--- config.mk ---
export PLATFORM = ihp-sg13g2
export DESIGN_NAME = mux_nch_reg
export DESIGN_NICKNAME = d
export VERILOG_FILES = /design/src/rtl/mux_nch_pkg.sv /design/src/rtl/rr_arbiter.sv /design/src/rtl/mux_nch_reg.sv
export SDC_FILE = /design/constraint.sdc
export NUM_CORES = 1
export LEC_CHECK = 0
export BUFFER_PORTS_ARGS = -buffer_cell sg13g2_buf_2
export CORE_UTILIZATION = 50
export CTS_CLUSTER_SIZE = 6
export DETAILED_ROUTE_END_ITERATION = 16
export GPL_TIMING_DRIVEN = 0
export PLACE_DENSITY = 0.91
export SETUP_SLACK_MARGIN = 0.02
export SLEW_MARGIN = 20
export SYNTH_ARGS = -nofsm -noshare
export SYNTH_HDL_FRONTEND = slang
export SYNTH_SLANG_ARGS = --single-unit
--- constraint.sdc ---
create_clock -name CLK -period 1.9 [get_ports CLK]
set_input_delay 0.475 -clock CLK [delete_from_list [all_inputs] [get_ports CLK]]
set_output_delay 0.475 -clock CLK [all_outputs]
set_load 0.1 [all_outputs]
--- src/rtl/mux_nch_pkg.sv ---
// Shared types for the N-channel registered mux.
package mux_nch_pkg;

   typedef enum logic {
      MODE_DIRECT = 1'b0,
      MODE_RR     = 1'b1
   } mux_mode_t;

   typedef enum logic {
      ST_EMPTY,
      ST_FULL
   } mux_state_t;

endpackage

--- src/rtl/rr_arbiter.sv ---
// Round-robin arbiter: grants the first requester found scanning upward
// from PTR, wrapping modulo CHANNELS. Purely combinational; the pointer
// itself lives in the owner so that it only advances on real transfers.
module rr_arbiter #(
   parameter  int CHANNELS = 4,
   localparam int SEL_W    = $clog2(CHANNELS)
) (
   input  logic [CHANNELS-1:0] REQ,
   input  logic [SEL_W-1:0]    PTR,
   output logic [CHANNELS-1:0] GRANT,
   output logic [SEL_W-1:0]    GRANT_IDX,
   output logic                GRANT_VLD
);

   // priority scan starting at PTR; first hit wins
   always_comb begin
      int ci;
      ci        = 0;
      GRANT     = '0;
      GRANT_IDX = '0;
      GRANT_VLD = 1'b0;
      for (int k = 0; k < CHANNELS; k++) begin
         ci = int'(PTR) + k;
         if (ci >= CHANNELS) ci = ci - CHANNELS;
         if (!GRANT_VLD && REQ[ci]) begin
            GRANT[ci] = 1'b1;
            GRANT_IDX = SEL_W'(ci);
            GRANT_VLD = 1'b1;
         end
      end
   end

endmodule

--- src/rtl/mux_nch_reg.sv ---
// N-channel registered mux with valid/ready on every port and runtime
// choice between direct (SEL) and round-robin channel selection.
// Optional macro MUX_NCH_PARITY_EN adds OUT_PAR, the XOR of the held word.
//
// state    | meaning
// ---------+----------------------------------------------
// ST_EMPTY | output register holds nothing (OUT_VALID=0)
// ST_FULL  | output register holds a word awaiting OUT_READY
module mux_nch_reg
   import mux_nch_pkg::*;
#(
   parameter  int WIDTH    = 8,
   parameter  int CHANNELS = 4,
   localparam int SEL_W    = $clog2(CHANNELS)
) (
   input  logic                      CLK,
   input  logic                      RST,
   input  logic                      MODE,
   input  logic [SEL_W-1:0]          SEL,
   input  logic [CHANNELS*WIDTH-1:0] IN_DATA,
   input  logic [CHANNELS-1:0]       IN_VALID,
   output logic [CHANNELS-1:0]       IN_READY,
   output logic [WIDTH-1:0]          OUT_DATA,
   output logic [SEL_W-1:0]          OUT_CH,
   output logic                      OUT_VALID,
   input  logic                      OUT_READY
`ifdef MUX_NCH_PARITY_EN
   ,
   output logic                      OUT_PAR
`endif
);

   // SEL can address past CHANNELS when CHANNELS is not a power of two;
   // padding the valid vector makes those indices read as "not valid".
   localparam int SEL_N = 1 << SEL_W;

   mux_mode_t             mode;
   mux_state_t            state;
   logic [SEL_W-1:0]      ptr;
   logic [SEL_W-1:0]      ptr_next;
   logic [SEL_N-1:0]      valid_pad;
   logic [CHANNELS-1:0]   rr_grant;
   logic [SEL_W-1:0]      rr_idx;
   logic                  rr_vld;
   logic [CHANNELS-1:0]   grant;
   logic [SEL_W-1:0]      grant_idx;
   logic                  grant_vld;
   logic                  load;
   logic                  accept;
   logic [WIDTH-1:0]      sel_data;

   assign mode = mux_mode_t'(MODE);

   rr_arbiter #(
      .CHANNELS (CHANNELS)
   ) u_rr_arbiter (
      .REQ       (IN_VALID),
      .PTR       (ptr),
      .GRANT     (rr_grant),
      .GRANT_IDX (rr_idx),
      .GRANT_VLD (rr_vld)
   );

   // pick the candidate channel for this cycle from the active mode
   always_comb begin
      valid_pad                 = '0;
      valid_pad[CHANNELS-1:0]   = IN_VALID;
      grant                     = '0;
      grant_idx                 = '0;
      grant_vld                 = 1'b0;
      if (mode == MODE_RR) begin
         grant     = rr_grant;
         grant_idx = rr_idx;
         grant_vld = rr_vld;
      end else if (valid_pad[SEL]) begin
         grant[SEL] = 1'b1;
         grant_idx  = SEL;
         grant_vld  = 1'b1;
      end
   end

   assign load      = (state == ST_EMPTY) | OUT_READY;
   assign accept    = load & grant_vld & ~RST;
   assign IN_READY  = (load & ~RST) ? grant : '0;
   assign sel_data  = IN_DATA[grant_idx*WIDTH +: WIDTH];
   assign ptr_next  = (grant_idx == SEL_W'(CHANNELS-1)) ? '0 : grant_idx + SEL_W'(1);
   assign OUT_VALID = (state == ST_FULL);

   // output register FSM; pointer advances only on round-robin transfers
   always_ff @(posedge CLK) begin
      if (RST) begin
         state    <= ST_EMPTY;
         OUT_DATA <= '0;
         OUT_CH   <= '0;
         ptr      <= '0;
      end else if (load) begin
         if (accept) begin
            state    <= ST_FULL;
            OUT_DATA <= sel_data;
            OUT_CH   <= grant_idx;
            if (mode == MODE_RR) ptr <= ptr_next;
         end else begin
            state <= ST_EMPTY;
         end
      end
   end

`ifdef MUX_NCH_PARITY_EN
   // parity travels with the data word and holds with it during stalls
   always_ff @(posedge CLK) begin
      if (RST)         OUT_PAR <= 1'b0;
      else if (accept) OUT_PAR <= ^sel_data;
   end
`endif

endmodule

==> key figures, run 1 <==
Cells and area
  – Share of layout cells above drive strength 1: 41.10%
  – Most common cell after layout, fill and taps aside: buf_2
  – Synth-to-Final Area Change: 47.86%
  – Fin util: 76.94%
  – ANT cells: 0
  – Nets: 262
  – Leading cell types in the layout, fill and taps excluded: 54 x buf_2, 21 x nand2_1, 16 x buf_1, 13 x dfrbpq_1, 13 x tiehi
  – Finished Cell Area: 2881 sq um

Clock network
  – CTS Buffer Depth: 2
  – CTS tree: done
  – Worst-skew pair later-pin latency: 0.18 ns
  – Hold buffers post-CTS: 0
  – Clock Tree Root: buf_2
  – TritonCTS buffer count: 3
  – Worst-path clk slew: 0.07 ns
  – H-tree depth: 1
  – CTS Sinks: 13

Place
  – DP Wirelength: 4374 microns
  – IO Port Bufs: 56
  – DP Area: 2611 sq um
  – Final Wtd Congestion: 0.4396

Floorplanning
  – N_taps: 0
  – I/O pins: 57
  – Row count: 16
  – Initial Utilization: 52.03%
  – Die X: 97.43 microns
  – Die area: 9493 sq um
  – DIE HEIGHT: 97.43 microns
  – Core ar.: 3745 sq um

Synth
  – Syn. warnings: 1
  – Simple-gate area share of the yosys netlist: 24.12%
  – Ranking of synthesized cells by area: dfrbpq_1 33%, mux2_2 9.2%, mux2_1 8.4%
  – Mapped Area: 1949 sq um
  – Yosys top cell by area: dfrbpq_1
  – Post-Syn Area per Cell: 14.88 sq um
  – Cells after Synth: 131
  – Seq/Total Area, Yosys: 32.69%
  – Area fraction of the dominant cell type after synthesis: 32.69%
  – Compound-Gate Fraction of Synth Area: 17.68%
  – Mux contribution to synthesized area: 17.60%
  – Combinational family with the most area after synthesis: simple AND/OR/NAND/NOR gates
  – Post-synthesis xor/xnor area fraction: 0%
  – #FFs+latches synth: 13
  – Post-synth cell types: 30

Hold path
  – HP Class: flip-flop to flip-flop
  – Hold Path Origin: OUT_DATA[2]$_SDFFE_PP0P_

Timing
  – Final period util: 100.5%
  – Final setup violation count: 1
  – Hold WS: 0.2963 ns
  – Fmax: 523.9 MHz
  – Min cycle time layout: 1.909 ns
  – Hold Vio Cnt, Final: 0
  – Max-fanout violation count: 0
  – Slew headroom: 89.02%
  – Final Max Slew Viols: 0
  – Skew final: 0.01440 ns
  – Setup TNS after final layout: -0.008799 ns
  – Worst Tran Pin Value: 0.2753 ns
  – RSZ-0062 raised after global routing: true
  – Worst setup slack after layout: -0.008799 ns

Outcome
  – Failing checks: negative setup slack
  – Status: complete, but fails checks

Power and ir drop
  – Design Power: 0.8365 mW
  – Power Density: 290.3 nW/um^2
  – Leakage: 81.23 nW
  – Maximum vdd ir drop: 2351 uV

Routing
  – # DRC: 0
  – Drt total wl: 5803 microns
  – Drt wl/cell: 26.50 microns
  – Routed Antenna Nets: 0
  – DRT Pass-1 Iters: 4
  – First DRT Iteration DRCs: 177
  – Avg Vias per Cell: 5.995
  – Vias: 1,313

Critical path
  – Slowest stage delay, CP: 0.27 ns
  – Critical Path RT: 1.42 ns
  – Crit. Startpoint: IN_VALID[0]
  – R2r startpoint: ptr[1]$_SDFFE_PP0P_
  – Worst path cell trace: buf_4 -> nor2b_2 -> buf_1 -> o21ai_1 -> a221oi_1 -> nor3_2 -> buf_2
  – Crit path max fanout: 8
  – Critical path's slowest cell: a221oi_1
  – Crit path launch type: primary input
  – Crit path DAT: 1.43 ns
  – Buffers & Inverters on Critical Path: 3
  – Crit. End Element: output pin
  – Top cell family by delay on the critical path: buffers and inverters
  – Critical path type: primary input to output pin

Global route
  – Wire length of the first global-routing pass: 8611 microns
  – Vias in the first global route: 1,271
  – Largest net degree at the start of global routing: 9
  – Global route total overflow: 0
  – Initial antenna violation count: 0
  – Total GRT Usage: 8.324%

Flow run
  – Max_cap viols: 0
==> stage by stage <==
stage | std cells | setup WS [ns]
finish | 219 | -0.008799
global route | 219 | -0.04088
CTS | 214 | -0.07003
detailed placement | 205 | -0.7620
global placement | 199 | -0.1090
floorplan | 143 | 0.003629
==> kinds of logic (layout without fill, tap and decap cells) <==
| kind of cell | count (synthesis) | in the layout |
|---|---|---|
| simple gates | 54 | 54 |
| mux | 18 | 18 |
| flops | 13 | 13 |
| compound gates | 33 | 33 |
| buf+inv | 12 | 88 |
| other cells | 1 | 13 |
==> worst register-to-register path, delay by kind of cell, from the launching register on <==
kind,cells,stage delay [ns]
flops,1,0.31
buf+inv,3,0.45
mux,1,0.23
compound gates,2,0.33
simple gates,2,0.16
==> layer usage <==
metal   up-vias  track usage, %  wire length, microns
Metal1      642               -                     -
Metal2      584           25.09                  3409
Metal3       85           9.957                  1833
Metal4        2          0.4235                   549
Metal5        -               0                     9
==> cell usage after synthesis, drive strengths merged <==
library cell,number
a21o,2
a21oi,11
a221oi,3
a22oi,9
and3,1
buf,5
dfrbpq,13
inv,7
mux2,18
nand2,22
nand2b,2
nand3,1
nand4,1
nor2,11
nor2b,4
nor3,6
nor4,1
o21ai,8
or2,3
or3,1
or4,1
tiehi,1
==> sequential cells by signal, indices dropped and copies added (netlist names) <==
register and count:
OUT_VALID 1, OUT_DATA 8, ptr 2, OUT_CH 2
==> final timing paths <==
check | endpoint | slack (ns) | cells past startpoint
setup reg to reg | OUT_DATA[3]$_SDFFE_PP0P_ | 0.29 | 8
hold / removal | OUT_DATA[2]$_SDFFE_PP0P_ | 0.30 | 2
setup / recovery | IN_READY[2] | -0.009 | 7
hold reg to reg | OUT_DATA[2]$_SDFFE_PP0P_ | 0.30 | 2
==> report_power, final <==
part | internal [mW] | total (mW) | switching, mW
Clock | 0.0335 | 0.0922 | 0.0587
Combinational | 0.124 | 0.328 | 0.204
Sequential | 0.405 | 0.416 | 0.0115
Total | 0.562 | 0.836 | 0.274
==> final cells by class <==
cell class / instances / area, sq um
buffer: 4 / 85.28
clock buffer: 3 / 27.22
clock inverter: 1 / 5.443
fill: 153 / 863.7
inverter: 7 / 39.92
multi-input combinational: 105 / 1203
sequential: 13 / 636.9
tie: 13 / 94.35
timing repair buffer: 73 / 789.3
==> what timing repair did <==
| item | 4_1_cts | 5_1_grt |
|---|---|---|
| setup buffers | 6 | 7 |
| endpoints found under the setup margin | 9 | 9 |
| pin swaps | 2 | 4 |
| gates resized for setup | 23 | 8 |
Power figures use the tool's default switching activity.
==> run 2, diff against run 1 <==
REMOVE_ABC_BUFFERS = 1   (was unset)
==> key figures, run 2 (synthesis gave the netlist of run 1 again) <==
Clock network
  – Hold buffers post-CTS: 0 (unchanged)
  – CTS tree: done (unchanged)
  – Worst-path clk slew: 0.07 ns (about the same)
  – Clock Tree Root: buf_2 (unchanged)
  – Worst-skew pair later-pin latency: 0.17 ns (was 0.18 ns)
  – TritonCTS buffer count: 3 (unchanged)
  – H-tree depth: 1 (unchanged)
  – CTS Buffer Depth: 2 (unchanged)
  – CTS Sinks: 13 (unchanged)

Hold path
  – HP Class: flip-flop to flip-flop (unchanged)
  – Worst hold endpoint: OUT_DATA[7]$_SDFFE_PP0P_ (was OUT_DATA[2]$_SDFFE_PP0P_)
  – Hold depth: 2 (unchanged)
  – Hold Path Origin: OUT_DATA[7]$_SDFFE_PP0P_ (was OUT_DATA[2]$_SDFFE_PP0P_)

Floorplanning
  – Die area: 9493 sq um (unchanged)
  – Core ar.: 3745 sq um (unchanged)
  – N_taps: 0 (unchanged)
  – Initial Utilization: 52.03% (unchanged)
  – I/O pins: 57 (unchanged)
  – Row count: 16 (unchanged)
  – Die X: 97.43 microns (unchanged)
  – DIE HEIGHT: 97.43 microns (unchanged)

Timing
  – Hold Vio Cnt, Final: 0 (unchanged)
  – Final Max Slew Viols: 0 (unchanged)
  – Min cycle time layout: 1.823 ns (was 1.909 ns)
  – Slew headroom: 90.51% (was 89.02%)
  – Max-fanout violation count: 0 (unchanged)
  – Skew final: 0.0009153 ns (was 0.01440 ns)
  – Fmax: 548.5 MHz (was 523.9 MHz)
  – Final setup violation count: 0 (was 1)
  – Worst Tran Pin Value: 0.2379 ns (was 0.2753 ns)
  – Final period util: 95.96% (was 100.5%)
  – Setup TNS after final layout: 0 ns (was -0.008799 ns)
  – RSZ-0062 raised after global routing: false (was true)

Flow run
  – Max_cap viols: 0 (unchanged)

Routing
  – Drt wl/cell: 26.39 microns (was 26.50 microns)
  – First DRT Iteration DRCs: 125 (was 177)
  – Vias: 1,317 (was 1,313)
  – Routed Antenna Nets: 0 (unchanged)
  – DRT Pass-1 Iters: 4 (unchanged)
  – # DRC: 0 (unchanged)
  – Avg Vias per Cell: 6.183 (was 5.995)
  – Drt total wl: 5621 microns (was 5803 microns)

Power and ir drop
  – Switching pwr: 0.2669 mW (was 0.2740 mW)
  – Clock power share: 10.8% (was 11.0%)
  – Maximum vdd ir drop: 1437 uV (was 2351 uV)
  – Sequential power share: 51.2% (was 49.8%)
  – Switching Fraction: 32.77% (was 32.76%)
  – Int Pwr: 0.5475 mW (was 0.5624 mW)
  – Power Density: 302.3 nW/um^2 (was 290.3 nW/um^2)
  – Combinational share of power: 38.0% (was 39.2%)
  – Leakage: 87.07 nW (was 81.23 nW)

Critical path
  – R2r startpoint: ptr[1]$_SDFFE_PP0P_ (unchanged)
  – Crit path DAT: 1.35 ns (was 1.43 ns)
  – Critical Path RT: 1.42 ns (about the same)
  – R2R cell count: 7 (was 8)
  – R2r endpoint: OUT_DATA[3]$_SDFFE_PP0P_ (unchanged)
  – Crit. End Element: output pin (unchanged)
  – Critical path type: primary input to output pin (unchanged)
  – Crit path launch type: primary input (unchanged)
  – Crit path max fanout: 8 (unchanged)
  – Reg2Reg Setup Slack: 0.46 ns (was 0.29 ns)

Cells and area
  – Synth-to-Final Area Change: 38.27% (was 47.86%)
  – Nets: 256 (was 262)
  – Max FFs per register: 8 (unchanged)
  – Fin util: 71.95% (was 76.94%)
  – Largest registers: OUT_DATA x8, OUT_CH x2, ptr x2 (unchanged)
  – Most common cell after layout, fill and taps aside: buf_2 (unchanged)
  – Non-filler instance count after layout: 213 (was 219)
  – ANT cells: 0 (unchanged)
  – Share of layout cells above drive strength 1: 40.38% (was 41.10%)
  – Leading cell types in the layout, fill and taps excluded: 56 x buf_2, 22 x nand2_1, 13 x dfrbpq_1, 13 x tiehi, 11 x buf_1 (was 54 x buf_2, 21 x nand2_1, 16 x buf_1, 13 x dfrbpq_1, 13 x tiehi)
  – Top reg by flops: OUT_DATA (unchanged)

Outcome
  – Status: finished, final reports clean (was complete, but fails checks)

Place
  – Final Wtd Congestion: 0.4988 (was 0.4396)
  – DP Wirelength: 4449 microns (was 4374 microns)
  – IO Port Bufs: 56 (unchanged)
  – Cells after DPL: 201 (was 205)

Global route
  – Vias in the first global route: 1,251 (was 1,271)
  – Largest net degree at the start of global routing: 9 (unchanged)
  – Wire length of the first global-routing pass: 8431 microns (was 8611 microns)
  – Global route total overflow: 0 (unchanged)
  – Initial antenna violation count: 0 (unchanged)
  – Total GRT Usage: 8.324% (unchanged)
run 2: changes by cell type in the layout (fill, tap and decap cells not counted), moves of 2 or more:
cell	before	now
buf_1	16	11
buf_16	4	0
buf_2	54	56
buf_8	3	5
nor3_1	3	5
nor3_2	3	1
run 2: critical path, stage by stage:
cell and delay [ns]:
buf_2 0.10, nor2b_2 0.10, buf_1 0.09, o21ai_1 0.12, a221oi_1 0.12, nor3_1 0.18, buf_8 0.16
run 2: power groups by stage:
stage	Sequential, mW	Combinational [mW]	Clock, mW
floorplan	0.517	0.109	0
global placement	0.422	0.278	0
detailed placement	0.424	0.286	0
CTS	0.417	0.299	0.0886
global route	0.419	0.325	0.103
finish	0.417	0.309	0.0883
run 2: what timing repair did:
action / CTS / global route
pin swaps: 1 / 3
setup buffers: 6 / 3
gates resized for setup: 18 / 5
hold endpoints to repair: 0 / 0
endpoints found under the setup margin: 6 / 3
run 2: per-stage QoR:
step	power, mW	worst slack [ns]	hold slack, ns	cell area [sq um]
3_5_place_dp	0.7109	-0.4186	0.2745	2486
4_1_cts	0.8049	0.02270	0.2946	2647
2_1_floorplan	0.6267	-0.6153	0.3087	1927
3_3_place_gp	0.6998	-0.9647	0.2690	2435
6_report	0.8145	0.07679	0.2929	2694
5_1_grt	0.8463	0.01070	0.3125	2694
run 2: metal layers:
| metal | up-vias | share of wire (%) | GRT usage [%] | wire length [microns] |
|---|---|---|---|---|
| Metal5 | - | 0 | 0 | 0 |
| Metal4 | 0 | 13 | 2.118 | 730 |
| Metal3 | 113 | 31 | 9.176 | 1733 |
| Metal2 | 579 | 56 | 24.46 | 3157 |
| Metal1 | 625 | - | - | - |
run 2: final cells by class:
class                   count  area (sq um)
clock buffers               3         27.22
clock inverters             1         5.443
fillers                   169          1051
inverters                   7         41.73
multi-input cells         105          1181
flip-flops and latches     13         636.9
tie cells                  13         94.35
repair buffers             71         707.6
run 2: worst max path at each step:
stage | from | cells past startpoint | endpoint
floorplan | IN_VALID[1] | 5 | IN_READY[3]
global placement | IN_VALID[0] | 7 | IN_READY[3]
detailed placement | MODE | 10 | IN_READY[3]
CTS | MODE | 10 | IN_READY[3]
global route | IN_VALID[2] | 9 | IN_READY[0]
finish | IN_VALID[0] | 7 | IN_READY[2]
==> run 3, diff against run 2 <==
CORE_UTILIZATION = 44   (was 50)
PLACE_DENSITY = 0.86   (was 0.91)
clock period = 1.5 ns   (was 1.9 ns; I/O delays follow)
==> key figures, run 3 (synthesis gave the netlist of run 1 again) <==
Clock network
  – Clock Tree Root: buf_2 (unchanged)
  – CTS Sinks: 13 (unchanged)
  – Worst-path clk slew: 0.07 ns (about the same)
  – CTS tree: done (unchanged)
  – CTS Buffer Depth: 2 (unchanged)
  – H-tree depth: 1 (unchanged)
  – TritonCTS buffer count: 3 (unchanged)
  – Worst-skew pair later-pin latency: 0.18 ns (was 0.17 ns)

Critical path
  – Most frequent CP cell: buf_16
  – R2r startpoint: ptr[1]$_SDFFE_PP0P_ (unchanged)
  – Crit path DAT: 1.31 ns (was 1.35 ns)
  – Critical path's slowest cell: nor4_2 (was nor3_1)
  – Critical path type: primary input to output pin (unchanged)
  – Crit path max fanout: 6 (was 8)
  – Critical Path RT: 1.12 ns (was 1.42 ns)
  – Slowest stage delay, CP: 0.16 ns (was 0.18 ns)
  – Crit path launch type: primary input (unchanged)
  – Worst path cell trace: buf_16 -> nor2b_2 -> nor4_2 -> a221oi_1 -> buf_4 -> buf_16 -> or2_2 -> a21oi_2 -> buf_8 (was buf_2 -> nor2b_2 -> buf_1 -> o21ai_1 -> a221oi_1 -> nor3_1 -> buf_8)
  – Crit. Startpoint: IN_VALID[0] (unchanged)
  – Crit. End Element: output pin (unchanged)

Place
  – IO Port Bufs: 56 (unchanged)
  – DP Wirelength: 3761 microns (was 4449 microns)
  – Final Wtd Congestion: 0.5032 (was 0.4988)
  – DP Area: 2478 sq um (was 2486 sq um)
  – Cells after DPL: 200 (was 201)

Global route
  – Vias in the first global route: 1,281 (was 1,251)
  – Wire length of the first global-routing pass: 8301 microns (was 8431 microns)
  – Global route total overflow: 0 (unchanged)
  – Largest net degree at the start of global routing: 9 (unchanged)
  – Total GRT Usage: 7.104% (was 8.324%)
  – Initial antenna violation count: 0 (unchanged)

Cells and area
  – Leading cell types in the layout, fill and taps excluded: 53 x buf_2, 24 x buf_1, 21 x nand2_1, 13 x tiehi, 11 x dfrbpq_1 (was 56 x buf_2, 22 x nand2_1, 13 x dfrbpq_1, 13 x tiehi, 11 x buf_1)
  – Largest registers: OUT_DATA x8, OUT_CH x2, ptr x2 (unchanged)
  – Most common cell after layout, fill and taps aside: buf_2 (unchanged)
  – Non-filler instance count after layout: 230 (was 213)
  – Reg area: 640.5 sq um (was 636.9 sq um)
  – Share of layout cells above drive strength 1: 42.61% (was 40.38%)
  – ANT cells: 0 (unchanged)
  – Finished Cell Area: 3104 sq um (was 2694 sq um)
  – Nets: 273 (was 256)
  – Max FFs per register: 8 (unchanged)
  – Multi-input gate area: 1212 sq um (was 1181 sq um)
  – Top reg by flops: OUT_DATA (unchanged)
  – Fin util: 72.93% (was 71.95%)
  – Synth-to-Final Area Change: 59.31% (was 38.27%)
  – Fill cells: 191 (was 169)

Floorplanning
  – Row count: 17 (was 16)
  – Die X: 101.6 microns (was 97.43 microns)
  – Initial Utilization: 45.78% (was 52.03%)
  – Die area: 10,310 sq um (was 9493 sq um)
  – I/O pins: 57 (unchanged)
  – DIE HEIGHT: 101.6 microns (was 97.43 microns)
  – Core ar.: 4257 sq um (was 3745 sq um)
  – N_taps: 0 (unchanged)

Routing
  – First DRT Iteration DRCs: 196 (was 125)
  – Drt total wl: 6075 microns (was 5621 microns)
  – WL Metal2: 3462 microns (was 3157 microns)
  – Drt wl/cell: 26.41 microns (was 26.39 microns)
  – Routed Antenna Nets: 0 (unchanged)
  – # DRC: 0 (unchanged)
  – DRT Pass-1 Iters: 4 (unchanged)
  – Metal3 WL: 2057 microns (was 1733 microns)
  – Metal4 wire len: 530 microns (was 730 microns)
  – Avg Vias per Cell: 5.987 (was 6.183)
  – Vias: 1,377 (was 1,317)

Hold path
  – HP Class: flip-flop to flip-flop (unchanged)
  – Hold Path Origin: OUT_DATA[0]$_SDFFE_PP0P_ (was OUT_DATA[7]$_SDFFE_PP0P_)

Timing
  – Setup TNS after final layout: -0.4884 ns (was 0 ns)
  – Final setup violation count: 9 (was 0)
  – Final period util: 112.2%
  – Worst setup slack after layout: -0.1834 ns (was 0.07679 ns)
  – Fmax: 594.0 MHz
  – Max-fanout violation count: 0 (unchanged)
  – Hold Vio Cnt, Final: 0 (unchanged)
  – Skew final: 0.002666 ns (was 0.0009153 ns)
  – RSZ-0062 raised after global routing: true (was false)
  – Slew headroom: 89.25% (was 90.51%)
  – Final Max Slew Viols: 0 (unchanged)
  – Worst Tran Pin Value: 0.2695 ns (was 0.2379 ns)
  – Min cycle time layout: 1.683 ns

Flow run
  – Max_cap viols: 0 (unchanged)

Outcome
  – Failing checks: negative setup slack
  – Status: complete, but fails checks (was finished, final reports clean)

Power and ir drop
  – Power Density: 350.7 nW/um^2 (was 302.3 nW/um^2)
  – Maximum vdd ir drop: 5937 uV (was 1437 uV)
  – Leakage: 102.0 nW (was 87.07 nW)
[run 3: cell count changes in the layout (fill, tap and decap cells not counted), sizes merged]
cell  before  now
buf       74   91
[run 3: layout make-up]
type,instances,area share [%]
Timing Repair Buffer,88,34.78
Inverter,7,1.461
Tie cell,13,3.039
Clock buffer,3,0.8767
Sequential cell,13,20.63
Multi-Input combinational cell,105,39.04
Clock inverter,1,0.1753
[run 3: what timing repair did]
action | in CTS | in global routing
setup buffers | 31 | 15
pin swaps | 12 | 12
endpoints found under the hold margin | 0 | 0
hold buffers | 0 | 0
gates resized for setup | 42 | 16
setup endpoints to repair | 14 | 13
[run 3: through the flow]
stage	setup WS, ns	hold WS, ns	total power, mW
final	-0.1834	0.2903	1.089
after global placement	-1.265	0.2695	0.8900
after global routing	-0.2434	0.3118	1.133
after CTS	-0.1907	0.2929	1.059
after detailed placement	-0.9456	0.2735	0.8917
after floorplan	-0.8153	0.3087	0.7938
[run 3: power breakdown]
part	switching (mW)	internal (mW)	total [mW]
clock network	0.0710	0.0422	0.113
registers	0.0129	0.514	0.527
logic	0.267	0.181	0.448
total	0.351	0.738	1.09
[run 3: critical path: cells and delay by family]
kind                   cells  cell delay (ns)
AND/OR/NAND/NOR            3             0.38
AO/OA/AOI/OAI              2             0.17
buffers and inverters      4             0.38
[run 3: final timing paths]
check / endpoint / slack [ns] / cells after the start
min reg2reg: OUT_DATA[0]$_SDFFE_PP0P_ / 0.29 / 2
max: IN_READY[3] / -0.18 / 9
min: OUT_DATA[0]$_SDFFE_PP0P_ / 0.29 / 2
max reg2reg: OUT_DATA[7]$_SDFFE_PP0P_ / 0.01 / 9
[run 3: metal layers]
metal   global-route usage [%]  vias to the layer above  part of all wire (%)
Metal5                       0                        -                  0.41
Metal4                       0                        2                   8.7
Metal3                   8.775                       89                    34
Metal2                   21.47                      623                    57
Metal1                       -                      663                     -
